## src/rtl/xreg_pkg.sv

```systemverilog
// Shared types for the index-register bank.
//   xreg_op_t     : operation codes presented on the op port
//   xreg_state_t  : bank controller states
//   xreg_alu_fn_t : function select for the inc/dec/shift datapath
package xreg_pkg;

    typedef enum logic [2:0] {
        OP_NOP  = 3'd0,
        OP_CLR  = 3'd1,
        OP_INC  = 3'd2,
        OP_DEC  = 3'd3,
        OP_LOAD = 3'd4,
        OP_SHL  = 3'd5,
        OP_SHR  = 3'd6,
        OP_SWAP = 3'd7
    } xreg_op_t;

    typedef enum logic {
        ST_IDLE  = 1'b0,
        ST_SHIFT = 1'b1
    } xreg_state_t;

    typedef enum logic [1:0] {
        ALU_INC = 2'd0,
        ALU_DEC = 2'd1,
        ALU_SHL = 2'd2,
        ALU_SHR = 2'd3
    } xreg_alu_fn_t;

endpackage

```

## src/rtl/xreg_alu.sv

```systemverilog
// Combinational datapath for one index register: +1, -1, shift-by-one.
// Ports:
//   a_i      : operand
//   fn_i     : function select (xreg_alu_fn_t)
//   res_c_o  : result
//   cout_c_o : INC wrap-out, DEC borrow, or the bit shifted out
//   zero_c_o : result == 0
module xreg_alu
    import xreg_pkg::*;
#(
    parameter int unsigned WIDTH = 12
) (
    input  logic [WIDTH-1:0] a_i,
    input  xreg_alu_fn_t     fn_i,
    output logic [WIDTH-1:0] res_c_o,
    output logic             cout_c_o,
    output logic             zero_c_o
);

    always_comb begin : p_alu
        res_c_o  = a_i;
        cout_c_o = 1'b0;
        case (fn_i)
            ALU_INC: {cout_c_o, res_c_o} = {1'b0, a_i} + (WIDTH+1)'(1);
            ALU_DEC: {cout_c_o, res_c_o} = {1'b0, a_i} - (WIDTH+1)'(1);
            ALU_SHL: {cout_c_o, res_c_o} = {a_i, 1'b0};
            ALU_SHR: {res_c_o, cout_c_o} = {1'b0, a_i};
            default: res_c_o = a_i;
        endcase
        zero_c_o = (res_c_o == '0);
    end

endmodule

```

## src/rtl/xreg_bank.sv

```systemverilog
// Parametrised index-register bank (NREGS x WIDTH) with clear/inc/dec/load/
// swap and multi-cycle shifts, plus a registered read port onto the address bus.
// Optional feature macro: XREG_AUTOINC_EN adds rd_inc (post-increment on read).
// Ports:
//   clk, rst         : clock, asynchronous active-high reset
//   op_valid/ready   : op handshake; ready is low while a shift is running
//   op, sel, din     : operation, target register, load value / shift count
//   rd_en, rd_sel    : read request; result on abus/abus_oe one cycle later
//   rd_inc           : (XREG_AUTOINC_EN only) post-increment the read register
//   abus, abus_oe    : registered read data and its enable
//   zero, carry      : flags of the last register write
module xreg_bank
    import xreg_pkg::*;
#(
    parameter int unsigned WIDTH = 12,
    parameter int unsigned NREGS = 4
) (
    input  logic                     clk,
    input  logic                     rst,
    input  logic                     op_valid,
    output logic                     op_ready,
    input  logic [2:0]               op,
    input  logic [$clog2(NREGS)-1:0] sel,
    input  logic [WIDTH-1:0]         din,
    input  logic                     rd_en,
    input  logic [$clog2(NREGS)-1:0] rd_sel,
`ifdef XREG_AUTOINC_EN
    input  logic                     rd_inc,
`endif
    output logic [WIDTH-1:0]         abus,
    output logic                     abus_oe,
    output logic                     zero,
    output logic                     carry
);

    localparam int unsigned SEL_W = $clog2(NREGS);
    localparam int unsigned CNT_W = $clog2(WIDTH);

    logic [WIDTH-1:0] regs_q [NREGS];
    logic [WIDTH-1:0] regs_d [NREGS];
    xreg_state_t      state_q, state_d;
    logic [SEL_W-1:0] sh_sel_q, sh_sel_d;
    logic             sh_dir_q, sh_dir_d;
    logic [CNT_W-1:0] sh_cnt_q, sh_cnt_d;
    logic [CNT_W-1:0] sh_done_q, sh_done_d;
    logic             zero_q, zero_d;
    logic             carry_q, carry_d;
    logic [WIDTH-1:0] abus_q, abus_d;
    logic             abus_oe_q, abus_oe_d;
    logic             ready_q;

    xreg_op_t         op_e;
    logic             accept;
    logic             shift_req;
    logic [CNT_W-1:0] cnt_in;
    logic             inc_en;

    logic [WIDTH-1:0] alu_a, alu_res;
    xreg_alu_fn_t     alu_fn;
    logic             alu_cout, alu_zero;

    assign op_e      = xreg_op_t'(op);
    assign accept    = op_valid && ready_q;
    assign shift_req = (op_e == OP_SHL) || (op_e == OP_SHR);
    assign cnt_in    = din[CNT_W-1:0];

    // Post-increment on read, suppressed when the register is owned by an op
`ifdef XREG_AUTOINC_EN
    logic inc_block;
    always_comb begin : p_inc_block
        inc_block = 1'b0;
        if (state_q == ST_SHIFT) begin
            inc_block = (rd_sel == sh_sel_q);
        end else if (accept && (op_e != OP_NOP)) begin
            inc_block = (rd_sel == sel) ||
                        ((op_e == OP_SWAP) && (rd_sel == (sel ^ SEL_W'(1))));
        end
    end
    assign inc_en = rd_en && rd_inc && !inc_block;
`else
    assign inc_en = 1'b0;
`endif

    // Shared ALU: shifting register while busy, else the op target
    always_comb begin : p_alu_sel
        alu_a  = regs_q[sel];
        alu_fn = (op_e == OP_DEC) ? ALU_DEC : ALU_INC;
        if (state_q == ST_SHIFT) begin
            alu_a  = regs_q[sh_sel_q];
            alu_fn = sh_dir_q ? ALU_SHR : ALU_SHL;
        end
    end

    xreg_alu #(.WIDTH(WIDTH)) u_alu (
        .a_i      (alu_a),
        .fn_i     (alu_fn),
        .res_c_o  (alu_res),
        .cout_c_o (alu_cout),
        .zero_c_o (alu_zero)
    );

    // State register
    always_ff @(posedge clk or posedge rst) begin : p_state_q
        if (rst) begin
            state_q <= ST_IDLE;
        end else begin
            state_q <= state_d;
        end
    end

    // Next state
    always_comb begin : p_state_d
        state_d = state_q;
        case (state_q)
            ST_IDLE:  if (accept && shift_req && (cnt_in != '0)) state_d = ST_SHIFT;
            ST_SHIFT: if (sh_cnt_q == CNT_W'(1)) state_d = ST_IDLE;
            default:  state_d = ST_IDLE;
        endcase
    end

    // Datapath / flag next values
    always_comb begin : p_dp_d
        regs_d    = regs_q;
        sh_sel_d  = sh_sel_q;
        sh_dir_d  = sh_dir_q;
        sh_cnt_d  = sh_cnt_q;
        sh_done_d = sh_done_q;
        zero_d    = zero_q;
        carry_d   = carry_q;
        abus_d    = rd_en ? regs_q[rd_sel] : '0;
        abus_oe_d = rd_en;

        // Applied first so that any op write to the same register overrides it
        if (inc_en) regs_d[rd_sel] = regs_q[rd_sel] + WIDTH'(1);

        if (state_q == ST_SHIFT) begin
            regs_d[sh_sel_q] = alu_res;
            zero_d           = alu_zero;
            // Past WIDTH steps only fill bits leave; keep the last data bit out
            if (32'(sh_done_q) < WIDTH) carry_d = alu_cout;
            sh_cnt_d  = sh_cnt_q - CNT_W'(1);
            sh_done_d = sh_done_q + CNT_W'(1);
        end else if (accept) begin
            case (op_e)
                OP_CLR: begin
                    regs_d[sel] = '0;
                    zero_d      = 1'b1;
                end
                OP_INC, OP_DEC: begin
                    regs_d[sel] = alu_res;
                    zero_d      = alu_zero;
                    carry_d     = alu_cout;
                end
                OP_LOAD: begin
                    regs_d[sel] = din;
                    zero_d      = (din == '0);
                end
                OP_SHL, OP_SHR: begin
                    if (cnt_in == '0) begin
                        zero_d  = (regs_q[sel] == '0);
                        carry_d = 1'b0;
                    end else begin
                        sh_sel_d  = sel;
                        sh_dir_d  = (op_e == OP_SHR);
                        sh_cnt_d  = cnt_in;
                        sh_done_d = '0;
                    end
                end
                OP_SWAP: begin
                    regs_d[sel]               = regs_q[sel ^ SEL_W'(1)];
                    regs_d[sel ^ SEL_W'(1)]   = regs_q[sel];
                    zero_d                    = (regs_q[sel ^ SEL_W'(1)] == '0);
                end
                default: ;
            endcase
        end
    end

    // Datapath registers
    always_ff @(posedge clk or posedge rst) begin : p_dp_q
        if (rst) begin
            regs_q    <= '{default: '0};
            sh_sel_q  <= '0;
            sh_dir_q  <= 1'b0;
            sh_cnt_q  <= '0;
            sh_done_q <= '0;
            zero_q    <= 1'b1;
            carry_q   <= 1'b0;
            abus_q    <= '0;
            abus_oe_q <= 1'b0;
            ready_q   <= 1'b1;
        end else begin
            regs_q    <= regs_d;
            sh_sel_q  <= sh_sel_d;
            sh_dir_q  <= sh_dir_d;
            sh_cnt_q  <= sh_cnt_d;
            sh_done_q <= sh_done_d;
            zero_q    <= zero_d;
            carry_q   <= carry_d;
            abus_q    <= abus_d;
            abus_oe_q <= abus_oe_d;
            ready_q   <= (state_d == ST_IDLE);
        end
    end

    assign op_ready = ready_q;
    assign abus     = abus_q;
    assign abus_oe  = abus_oe_q;
    assign zero     = zero_q;
    assign carry    = carry_q;

endmodule

```

## config.mk

```make
export PLATFORM = asap7
export DESIGN_NAME = xreg_bank
export DESIGN_NICKNAME = d
export VERILOG_FILES = /design/src/rtl/xreg_pkg.sv /design/src/rtl/xreg_alu.sv /design/src/rtl/xreg_bank.sv
export SDC_FILE = /design/constraint.sdc
export NUM_CORES = 1
export LEC_CHECK = 0
export ABC_CLOCK_PERIOD_IN_PS = 480
export BUFFER_PORTS_ARGS = -buffer_cell BUFx4_ASAP7_75t_R
export CAP_MARGIN = 20
export CORE_AREA = 1 1 12 20.4
export CORNER = TC
export DETAILED_ROUTE_END_ITERATION = 6
export DIE_AREA = 0 0 13 21.4
export PLACE_DENSITY = 0.79
export SKIP_LAST_GASP = 1
export SLEW_MARGIN = 20
export SYNTH_ARGS = -nofsm -noshare
export SYNTH_HDL_FRONTEND = slang
export SYNTH_SLANG_ARGS = --single-unit
```

## constraint.sdc

```tcl
# times in ps, capacitances in fF
create_clock -name clk -period 480 [get_ports clk]
set_input_delay 48 -clock clk [delete_from_list [all_inputs] [get_ports clk]]
set_output_delay 48 -clock clk [all_outputs]
set_load 10 [all_outputs]
```

Word level (Yosys, flattened, before mapping)
Index checks and enable logic that the tools add are counted.
{ "totals": {"register_bits": 76} }
{ "classes": {"addsub": 4, "order_cmp": 8, "n_eq_ne": 14, "reduce_logical": 26, "bitwise_logic": 10, "mux": 53} }
{ "op_table": {"columns": ["op", "n"], "rows": [
  ["48-bit bitwise mux", 5],
  ["48-bit one-hot mux with 4 select lines", 1],
  ["12-bit 2-to-1 mux", 13],
  ["12-bit binary-select mux with 2-bit select", 4],
  ["48-bit 2-to-1 mux", 2],
  ["12-bit demux with 2-bit select", 3],
  ["48-bit AND", 1],
  ["12-bit logical NOT", 4],
  ["48-bit inverter", 1],
  ["12-bit one-hot mux with 4 select lines", 1],
  ["4-bit 2-to-1 mux", 8],
  ["12-bit by 1-bit adder with 13-bit output, second input constant", 1],
  ["12-bit by 1-bit subtractor with 13-bit output, second input constant", 1],
  ["3-bit equality test, second input constant", 4],
  ["3-bit greater-or-equal comparator, second input constant", 4],
  ["2-bit inverter with 3-bit output", 4],
  ["1-bit 2-to-1 mux", 11],
  ["3-bit by 1-bit less-than comparator with 1-bit output, second input constant", 3],
  ["4-bit AND reduction", 2],
  ["3-bit by 2-bit equality test with 1-bit output, second input constant", 2],
  ["1-bit logical AND", 6],
  ["3-bit AND reduction", 2],
  ["6-bit nonzero test", 1],
  ["1-bit one-hot mux with 5 select lines", 1],
  ["other kinds (23)", 30]
]} }

Logic depth before layout (Yosys ltp)
Gate-level depths: netlist of run 1.
{ "logic_depth": {"ltp_word": 11, "ltp_mapped": 14, "ltp_nobuf": 10} }

Hierarchy
A second synthesis of run 1 with hierarchy kept.
{ "hier_totals": {"cells_unflattened": 1009, "area_unflattened_um2": 118.929} }
{ "by_module_without_submodules": {"columns": ["module", "n_inst", "cells_each", "area_per_inst_um2", "seq_area_each_um2"], "rows": [
  ["xreg_bank", 1, 858, 104.072, 28.810],
  ["xreg_alu", 1, 151, 14.857, 0.000]
]} }

Least setup slack after synthesis of run 1
OpenSTA, ideal clock, no wires.
{ "synth_timing": {"kind": "register to register", "from": "register sh_sel_q[1]", "to": "register regs_q[35] (netlist bit)", "period_less_slack_ps": 450.0, "setup_time_ps": 8.6, "setup_slack_ps": 30.0, "t_arrival_ps": 441.4, "t_required_ps": 471.4, "path_stages_with_launch": 13, "path_cell_list": "DFFASRHQNx1 BUFx6f BUFx6f OA211x2 AO21x1 OAI21x1 AND5x1 AND4x1 XNOR2x1 AO221x1 BUFx3 AO222x2 AO21x2"} }
{ "synth_between": {"elab_chain_cells": 11, "word_cells_on_any_way": 18, "classes_between": "2 x add/sub; 2 x order compare; 12 x mux; 1 x bitwise; 1 x reduce/logical"} }
{ "synth_lines": {"columns": ["item", "line", "source"], "rows": [
  ["start, declared", "xreg_bank.sv:42", "logic [SEL_W-1:0] sh_sel_q, sh_sel_d;"],
  ["start signal, assigned", "xreg_bank.sv:194", "sh_sel_q <= sh_sel_d;"],
  ["2-bit inverter with 3-bit output (not written as such) *", "xreg_bank.sv:89, xreg_bank.sv:137", null],
  ["12-bit binary-select mux with 2-bit select", "xreg_bank.sv:89", "alu_a = regs_q[sh_sel_q];"],
  ["12-bit 2-to-1 mux (not written as such) (2 in series)", "xreg_bank.sv:89", null],
  ["12-bit 2-to-1 mux", "xreg_bank.sv:88", "if (state_q == ST_SHIFT) begin"],
  ["12-bit by 1-bit subtractor with 13-bit output or 12-bit by 1-bit adder with 13-bit output (tied branches)", "xreg_alu.sv:25, xreg_alu.sv:24", null],
  ["12-bit one-hot mux with 4 select lines", "xreg_alu.sv:23", "case (fn_i)"],
  ["48-bit bitwise mux", "xreg_bank.sv:150", "regs_d[sel] = alu_res;"],
  ["48-bit one-hot mux with 4 select lines", "xreg_bank.sv:144", "case (op_e)"],
  ["48-bit 2-to-1 mux", "xreg_bank.sv:143", "end else if (accept) begin"],
  ["48-bit 2-to-1 mux *", "xreg_bank.sv:136", "if (state_q == ST_SHIFT) begin"],
  ["end signal, assigned", "xreg_bank.sv:193", "regs_q <= regs_d;"],
  ["end, declared", "xreg_bank.sv:39", "logic [WIDTH-1:0] regs_q [NREGS];"]
]} }
Mark *: on every way between the ends. The rest lies on a longest branch, timed or not. The select of a mux whose other input is x is not followed.
A chain may end at the register's enable or synchronous reset.

Worst setup path in the final report of run 1
Ends and elaborated chain as after synthesis.

==> metrics.txt, run 1 <==
CTS tree done; GRT Util Overall 0.173; Pwr Density 15700 nW/um^2; Leak 96.9 nW; DIE WIDTH 13 um; Adder-Cell Fraction of Synth Area 0; ys async rst share 1.00; Vias/cell 8.97; Worst-Skew Late Latency 69 ps; pin count of the biggest net entering global routing 58; Worst Setup SP sh_sel_q[1]; CP Class flip-flop to flip-flop; top-level I/O count 39; number of max-slew violations in the final report 0; CP Capture Type flip-flop; area of the core 210 um^2; Compound-Gate Fraction of Synth Area 0.425; GR Overflow Total 0; Final nets 1170; WP data required 544 ps; Syn Inst Count 1051; Via Count 11596; clock-pin slew on the worst setup and hold paths 26 ps; Worst slew margin 0.495; WL/cell 3.12 um; clock buffer count from CTS 9; CTS Sinks 76; min cycle time layout 468 ps; DR pass1 iterations 4; Netlist cell types 46; die area 278 um^2; ant diodes 0; Syn Std Cell Area 124 um^2; final core occ 0.646; RSZ-0062 raised after global routing false; type of origin of the critical path flip-flop; FF-to-FF path depth 11; Longest Clk Path Bufs 2; number of global-route vias before repair 10197; crit-path max FO 40; first-pass GRT wire length 5830 um; Finished Layout Cells 1293; status finished, final reports clean; worst path arrival time 532 ps; fmax 2140 MHz; Initial Util 0.592; Post-DP Area 134 um^2; Synth Flop Type DFFASRHQNx1; fin area 136 um^2; Die Ht 21.4 um; Hold WS 9.95 ps; final WL 4030 um; Setup TNS 0 ps; Yosys warning count 1; number of hold violations in the final report 0; post-synthesis xor/xnor area fraction 0.0268; Area Overhead vs Synth 9.15%; clk_skew 4.74 ps; final period utilization 0.975; main combinational cell family by area after synthesis compound AO/OA/AOI/OAI gates; IO Port Bufs 38; post-synthesis sequential area ratio 0.232; VDD IR-drop max 10.9 mV; Max-cap violations 0; HPWL after DPL 3190 um; Rows 71; reg2reg start sh_sel_q[1]; dpl cells 1277; Post-Syn Area per Cell 0.118 um^2; post-route ant nets 0; clk root buf BUFx4; CTS H-tree lvls 3; routability congestion estimate 0.669; Seq cells post-synth 76; Final setup viols 0; drt initial violations 449; worst slew pin tran 161 ps; post-synthesis simple-gate area fraction 0.218; Hold Crit Class input port to asynchronous set/reset pin; share of layout cells above drive strength 1 0.346; # DRC 0
-- cell families after synthesis --
family,Yosys count
buffers and inverters,199
xor gates and xnor gates,20
other,1
DFF,76
and+or+nand+nor,295
AOI/OAI and AO/OA,460
-- cells in the mapped netlist, types with 3 or more instances --
master / instances / area share
OAI21x1: 22 / 0.021
OR5x1: 6 / 0.0056
AO21x2: 6 / 0.0049
AO21x1: 128 / 0.090
NAND2x1: 89 / 0.063
OA22x2: 4 / 0.0047
BUFx6f: 6 / 0.0070
DFFASRHQNx1: 76 / 0.23
OR2x2: 13 / 0.0091
AND2x2: 76 / 0.053
AND3x1: 29 / 0.020
OA222x2: 16 / 0.022
OR4x1: 4 / 0.0033
AND5x1: 5 / 0.0047
BUFx3: 11 / 0.0077
NOR2x1: 22 / 0.015
AND4x1: 22 / 0.018
AO32x1: 44 / 0.041
OA211x2: 59 / 0.055
INVx1: 100 / 0.035
XNOR2x2: 10 / 0.013
OA21x2: 71 / 0.058
AO22x1: 17 / 0.018
AOI221x1: 3 / 0.0049
OAI22x1: 5 / 0.0059
AOI21x1: 20 / 0.019
OR3x1: 22 / 0.015
AO222x2: 3 / 0.0042
AO221x1: 47 / 0.055
BUFx2: 76 / 0.045
XNOR2x1: 9 / 0.013
AOI22x1: 8 / 0.0094
NOR3x1: 4 / 0.0052
-- metrics by stage --
stage                     setup slack, ps  power, mW
after CTS                           0.193       2.09
final                                11.8       2.13
after global placement               2.33       1.97
after floorplan                      30.0       1.72
after detailed placement            -2.84       1.98
after global routing                0.564       2.18
-- final timing paths --
kind	to	slack [ps]
worst max-delay path	regs_q[35]	12
worst min-delay path	abus[5]	10
worst max register to register	regs_q[35]	12
worst min register to register	sh_done_q[2]	63
max in group asynchronous	op_ready	345
min in group clk	abus_oe	13
-- critical path, cell delays in order (launching register included) --
cell         delay (ps)
DFFASRHQNx1          64
BUFx6f               36
AND2x2               32
AO21x1               27
AOI22x1              29
AND4x1               44
AND5x2               52
AND3x1               33
XNOR2x1              11
AO221x2              52
AO222x2              49
AO21x2               26
-- area by class of cell --
cell class / instances / area (um^2)
tie: 76 / 3.32
sequential: 76 / 28.8
clock inverter: 6 / 0.496
inverter: 104 / 4.71
clock buffer: 9 / 0.919
multi-input combinational: 775 / 83.4
timing repair buffer: 105 / 10.0
tap: 142 / 4.14
fill: 1206 / 74.3
-- metal layers --
layer	wire (um)	track usage	vias up
M1	-	-	4009
M2	927	0.322	6024
M3	2150	0.391	1295
M4	595	0.0334	264
M5	352	0.0897	4
M6	5	0	0
M7	0	0.00121	-
-- registers in the layout, summed over array words and instances (netlist names) --
register / count
abus_oe: 1
regs_q: 48
sh_cnt_q: 4
state_q: 1
op_ready: 1
sh_dir_q: 1
zero: 1
sh_sel_q: 2
abus: 12
sh_done_q: 4
carry: 1
-- cell usage in the layout, fill, tap and decap left out, drive strengths merged --
| master | netlist | final |
|---|---|---|
| AO31 | 1 | 1 |
| AO221 | 49 | 49 |
| AOI21 | 20 | 20 |
| OR2 | 13 | 13 |
| OR4 | 4 | 4 |
| BUF | 95 | 114 |
| INV | 104 | 110 |
| AND2 | 76 | 76 |
| AOI211 | 2 | 2 |
| NOR3 | 4 | 4 |
| AO222 | 3 | 3 |
| XOR2 | 1 | 1 |
| AND5 | 6 | 6 |
| AO21 | 134 | 134 |
| OA21 | 71 | 71 |
| NOR2 | 23 | 23 |
| TIEHI | 1 | 76 |
| AOI221 | 3 | 3 |
| OAI22 | 5 | 5 |
| OAI21 | 22 | 22 |
| OR5 | 6 | 6 |
| XNOR2 | 19 | 19 |
| DFFASRHQN | 76 | 76 |
| AOI22 | 8 | 8 |
| AND4 | 22 | 22 |
| OA222 | 16 | 16 |
| AO22 | 17 | 17 |
| AND3 | 29 | 29 |
| OA211 | 59 | 59 |
| NAND3 | 1 | 1 |
| NAND2 | 89 | 89 |
| AO32 | 44 | 44 |
| AO211 | 2 | 2 |
| OR3 | 22 | 22 |
| OA22 | 4 | 4 |
-- what timing repair did --
item,CTS,global route
endpoints found under the setup margin,5,20
hold buffers,1,0
resized for setup,1,8
hold endpoints to repair,1,0
setup buffers,0,0
-- report_power, final --
part | leakage [nW] | switching (mW) | total (mW) | internal, mW
Clock | 1.64 | 0.0753 | 0.115 | 0.0397
Sequential | 12.8 | 0.0982 | 0.390 | 0.292
Combinational | 82.5 | 0.890 | 1.63 | 0.739
Total | 96.9 | 1.06 | 2.13 | 1.07
(Power assumes the default switching activity.)
==> inputs of run 2 (changes only) <==
--- a/config.mk
+++ b/config.mk
@@ -5,14 +5,18 @@
 export SDC_FILE = /design/constraint.sdc
 export NUM_CORES = 1
 export LEC_CHECK = 0
+export ABC_AREA = 1
 export ABC_CLOCK_PERIOD_IN_PS = 480
 export BUFFER_PORTS_ARGS = -buffer_cell BUFx4_ASAP7_75t_R
 export CAP_MARGIN = 20
-export CORE_AREA = 1 1 12 20.4
+export CELL_PAD_IN_SITES_DETAIL_PLACEMENT = 0
+export CELL_PAD_IN_SITES_GLOBAL_PLACEMENT = 2
+export CORE_AREA = 1 1 15.6 26.6
 export CORNER = TC
+export CTS_CLUSTER_DIAMETER = 5
 export DETAILED_ROUTE_END_ITERATION = 6
-export DIE_AREA = 0 0 13 21.4
-export PLACE_DENSITY = 0.79
+export DIE_AREA = 0 0 16.6 27.6
+export PLACE_DENSITY_LB_ADDON = 0.1
 export SKIP_LAST_GASP = 1
 export SLEW_MARGIN = 20
 export SYNTH_ARGS = -nofsm -noshare
==> metrics.txt, run 2 <==
status finished, final reports clean; Switching Power 1.57 mW; CTS H-tree lvls 3; CTS Sinks 76; top-level I/O count 39; min cycle time layout 468 ps; DR pass1 iterations 6; Clock Power Share 0.060; Final nets 1463; GR Overflow Total 0; max reg flops 48; RSZ-0062 raised after global routing false; cell internal pwr 1.15 mW; ant diodes 0; Initial Util 0.404; Leak 113 nW; Area Overhead vs Synth 10.1%; Final setup viols 0; drt initial violations 311; dpl ws 6.05 ps; final period utilization 0.975; first-pass GRT wire length 7950 um; WL/cell 3.51 um; share of layout cells above drive strength 1 0.217; Post-DP Area 161 um^2; type of origin of the critical path flip-flop; clock-pin slew on the worst setup and hold paths 20 ps; max incr delay on CP 61 ps; Post-Syn Area per Cell 0.112 um^2; Rows 94; post-synthesis sequential area ratio 0.193; Critical path buffers and inverters 4; Syn Inst Count 1324; Setup TNS 0 ps; cell taking the most area after synthesis DFFASRHQNx1; area of the core 369 um^2; WP data required 521 ps; Reg with most FFs regs_q; Max-cap violations 0; crit-path max FO 23; Vias/cell 8.28; Worst slew margin 0.437; final core occ 0.445; DIE WIDTH 16.6 um; number of hold violations in the final report 0; clk_skew 3.57 ps; CP Capture Type flip-flop; Reg power frac 0.172; hold_sp rd_en; Area contributors post-synth DFFASRHQNx1 (19%), NOR2x1 (13%), OAI21x1 (10%); Die Ht 27.6 um; Yosys warning count 1; setup ws final 11.9 ps; reg2reg start sh_sel_q[0]; CP cell instances BUFx6f, INVx6, NOR2x1, OAI21x1, AOI21x1, NOR2x2, INVx2, NAND2x2, NOR2x2, AO21x1, NOR2x1, NOR2x2, INVx2, NAND2x1, AOI21x1, OAI21x1, AOI21x1; Seq cells post-synth 76; final WL 5730 um; delay-heaviest family, CP simple AND/OR/NAND/NOR gates; most frequent cells in the layout NOR2x1 (214), AO21x1 (149), INVx1 (140); dominant cell by count in the synthesized netlist NOR2x1; clock buffer count from CTS 9; HPWL after DPL 4420 um; Longest Clk Path Bufs 2; pin count of the biggest net entering global routing 52; Netlist cell types 41; worst slew pin tran 180 ps; ys async rst share 1.00; fmax 2140 MHz; Worst-Skew Late Latency 59 ps; die area 458 um^2; Hold Crit Class input port to flip-flop; Worst Setup SP sh_sel_q[0]; clk root buf BUFx8; Synth Flop Type DFFASRHQNx1; number of max-slew violations in the final report 0; commonest non-fill, non-tap cell in the layout NOR2x1; VDD IR-drop max 4.10 mV; Tot Pwr 2.72 mW; top cells by count, synth NOR2x1 (217), AO21x1 (149), INVx1 (141); post-route ant nets 0; GRT Util Overall 0.148; # DRC 0; Sw Ratio 0.578; fin area 164 um^2; slowest CP cell DFFASRHQNx1; Logic pwr share 0.767; number of global-route vias before repair 11674; worst path arrival time 509 ps; IO Port Bufs 38; routability congestion estimate 0.640; Syn Std Cell Area 149 um^2; Pwr Density 16600 nW/um^2; CP Class flip-flop to flip-flop; top cell type's share of synthesized area 0.193; Via Count 13527; CTS tree done
run 2: changes by cell type in the layout (fill, tap and decap cells not counted), moves of 18 or more:
cell,delta
AND4x1,-20
AO21x1,+21
AOI21x1,+86
NOR2x2,+19
AND2x2,-55
BUFx3,+25
OA211x2,-56
NAND2x1,-18
NOR2x1,+192
INVx1,+42
OAI21x1,+112
run 2: stage by stage:
| stage | hold WS, ps | cells |
|---|---|---|
| finish | 13.3 | 1633 |
| global route | 9.62 | 1633 |
| CTS | 10.1 | 1629 |
| detailed placement | 61.3 | 1612 |
| global placement | 61.2 | 1612 |
| floorplan | 37.6 | 1399 |
run 2: layout make-up:
cell class,instances,area (um^2)
fill,2135,205
multi-input combinational,985,103
sequential,76,28.8
timing repair buffer,139,13.6
inverter,153,7.10
tap,188,5.48
tie,76,3.32
clock buffer,9,1.57
clock inverter,7,1.14
run 2: power groups by stage:
| stage | sequential (mW) | combinational, mW | clock (mW) |
|---|---|---|---|
| after CTS | 0.463 | 2.04 | 0.165 |
| after detailed placement | 0.468 | 2.04 | 0 |
| final | 0.468 | 2.09 | 0.164 |
| after floorplan | 0.393 | 1.72 | 0 |
| after global routing | 0.471 | 2.15 | 0.172 |
| after global placement | 0.469 | 2.04 | 0 |
run 2: logic make-up (layout without fill, tap and decap cells):
family                 Yosys count  count (layout)  share of synthesized area
AO/OA/AOI/OAI                  574             574                      0.427
XOR/XNOR                         2               2                    0.00215
AND/OR/NAND/NOR                409             409                      0.261
buffers and inverters          262             308                      0.116
flip-flops                      76              76                      0.193
other                            1              76                   0.000294
run 2: path summary, 6_finish.rpt:
| kind | to | slack, ps | depth (start not counted) |
|---|---|---|---|
| max | regs_q[8] | 12 | 17 |
| min in group asynchronous | regs_q[11] | 18 | 2 |
| min reg2reg | sh_cnt_q[2] | 65 | 1 |
| min | abus_oe | 13 | 2 |
| max in group asynchronous | regs_q[26] | 339 | 3 |
| max reg2reg | regs_q[8] | 12 | 17 |
run 2: metal layers:
layer / track usage / vias up / wire, um
M1: - / 4711 / -
M2: 0.291 / 7791 / 1850
M3: 0.355 / 920 / 3270
M4: 0.0213 / 105 / 429
M5: 0.0394 / 0 / 186
M6: 0 / 0 / 0
M7: 0 / - / 0
run 2: timing repair:
item / CTS / global route
setup buffers: 0 / 4
gates resized for setup: 0 / 4
hold buffers: 1 / 0
hold endpoints to repair: 1 / 0
endpoints found under the setup margin: 0 / 8
==> inputs of run 3 (changes only) <==
--- a/config.mk
+++ b/config.mk
@@ -6,19 +6,20 @@
 export NUM_CORES = 1
 export LEC_CHECK = 0
 export ABC_AREA = 1
-export ABC_CLOCK_PERIOD_IN_PS = 480
+export ABC_CLOCK_PERIOD_IN_PS = 590
 export BUFFER_PORTS_ARGS = -buffer_cell BUFx4_ASAP7_75t_R
 export CAP_MARGIN = 20
 export CELL_PAD_IN_SITES_DETAIL_PLACEMENT = 0
 export CELL_PAD_IN_SITES_GLOBAL_PLACEMENT = 2
-export CORE_AREA = 1 1 15.6 26.6
+export CORE_AREA = 1 1 15.1 25.7
 export CORNER = TC
 export CTS_CLUSTER_DIAMETER = 5
 export DETAILED_ROUTE_END_ITERATION = 6
-export DIE_AREA = 0 0 16.6 27.6
+export DIE_AREA = 0 0 16.1 26.7
 export PLACE_DENSITY_LB_ADDON = 0.1
 export SKIP_LAST_GASP = 1
 export SLEW_MARGIN = 20
 export SYNTH_ARGS = -nofsm -noshare
 export SYNTH_HDL_FRONTEND = slang
 export SYNTH_SLANG_ARGS = --single-unit
+export TNS_END_PERCENT = 10
==> constraint.sdc (replaced) <==
# times in ps, capacitances in fF
create_clock -name clk -period 590 [get_ports clk]
set_input_delay 59 -clock clk [delete_from_list [all_inputs] [get_ports clk]]
set_output_delay 59 -clock clk [all_outputs]
set_load 10 [all_outputs]
==> metrics.txt, run 3 (same netlist as run 2, synthesis figures left out) <==
slowest CP cell DFFASRHQNx1; min cycle time layout 527 ps; clk_skew 3.87 ps; status finished, final reports clean; setup bufs post-CTS 0; Worst slew margin 0.326; number of hold violations in the final report 0; DIE WIDTH 16.1 um; Pwr Density 13300 nW/um^2; CTS tree done; R2R setup slack 63 ps; HPWL after DPL 4040 um; Final nets 1389; Via Count 13311; number of global-route vias before repair 11459; RSZ-0062 raised after global routing false; Final setup viols 0; DR pass1 iterations 4; clock buffer count from CTS 9; fin area 157 um^2; crit-path max FO 73; top-level I/O count 39; type of origin of the critical path flip-flop; GRT Util Overall 0.155; Reg power frac 0.194; Post-DP Area 154 um^2; Max-cap violations 0; Initial Util 0.432; pin count of the biggest net entering global routing 74; WP data required 645 ps; WL/cell 3.60 um; CP cell instances BUFx10, AOI21x1, NOR2x2, NAND2x1, NOR2x1, NAND2x2, NAND2x1, AOI21x1, NOR2x1, NAND3x1, NOR2x2, AOI21x1, OAI21x1; routability congestion estimate 0.619; max incr delay on CP 73 ps; CTS Sinks 76; Critical Path Most Common Cell AOI21x1; Hold WS 5.50 ps; Longest Clk Path Bufs 2; GR Overflow Total 0; share of layout cells above drive strength 1 0.172; Post-CTS Resized 0; ant diodes 0; clk root buf BUFx8; VDD IR-drop max 4.67 mV; Setup TNS 0 ps; Post-CTS Hold Fix Bufs 0; Area Overhead vs Synth 5.33%; worst slew pin tran 216 ps; clock-pin slew on the worst setup and hold paths 20 ps; worst path arrival time 582 ps; CP Capture Type flip-flop; delay-heaviest family, CP simple AND/OR/NAND/NOR gates; Rows 91; # DRC 0; Vias/cell 8.57; Critical path buffers and inverters 1; die area 430 um^2; number of max-slew violations in the final report 0; Logic pwr share 0.739; Die Ht 26.7 um; fmax 1900 MHz; drt initial violations 322; final period utilization 0.894; Hold Crit Class input port to flip-flop; max reg flops 48; area of the core 345 um^2; Clock Power Share 0.067; final WL 5600 um; cell internal pwr 857 uW; Sw Ratio 0.591; CP Class flip-flop to flip-flop; post-route ant nets 0; Switching Power 1.24 mW; Reg with most FFs regs_q; final core occ 0.455; most frequent cells in the layout NOR2x1 (217), AO21x1 (149), INVx1 (140); Leak 104 nW; first-pass GRT wire length 7770 um; CTS H-tree lvls 3; Worst-Skew Late Latency 60 ps; commonest non-fill, non-tap cell in the layout NOR2x1; IO Port Bufs 38
run 3: cell types whose count changed in the layout (fill, tap and decap cells not counted), moves of 2 or more:
cell,change
BUFx3,-65
BUFx6f,-9
NOR2x1,+3
NOR2x2,-3
BUFx10,+2
INVx3,-2
run 3: path summary, 6_finish.rpt:
kind,to,from,cells after the start
max,zero,state_q,13
min,abus_oe,rd_en,1
max reg2reg,zero,state_q,13
min reg2reg,sh_cnt_q[2],sh_cnt_q[2],1
max in group asynchronous,regs_q[26],rst,3
min in group asynchronous,regs_q[11],rst,2
run 3: final cells by class:
type,count,area (um^2)
Fill cell,2049,188
Multi-Input combinational cell,985,103
Sequential cell,76,28.8
Inverter,153,7.10
Timing Repair Buffer,65,6.71
Tap cell,182,5.31
Tie cell,76,3.32
Clock buffer,10,1.78
Clock inverter,6,1.06
run 3: stage by stage:
step	cells	total power, mW	setup WS, ps
detailed placement	1537	1.93	72.4
global placement	1537	1.93	75.3
floorplan	1399	1.72	166
finish	1553	2.09	62.8
global route	1553	2.15	58.1
CTS	1553	2.07	92.0
run 3: worst reg2reg max path, stage by stage, from the launching register on:
cell,delay [ps]
DFFASRHQNx1,73
BUFx10,46
AOI21x1,105
NOR2x2,32
NAND2x1,32
NOR2x1,32
NAND2x2,22
NAND2x1,13
AOI21x1,22
NOR2x1,52
NAND3x1,44
NOR2x2,19
AOI21x1,18
OAI21x1,12
run 3: power groups by stage:
stage	Sequential, mW	Clock, mW	Combinational [mW]
floorplan	0.319	0	1.40
global placement	0.406	0	1.52
detailed placement	0.406	0	1.53
CTS	0.402	0.142	1.53
global route	0.409	0.147	1.60
finish	0.406	0.141	1.55
run 3: metal layers:
layer / track usage / wire length (um)
M4: 0.0305 / 487
M2: 0.302 / 1780
M3: 0.360 / 3070
M7: 0 / 0
M5: 0.0528 / 258
M6: 0 / 0
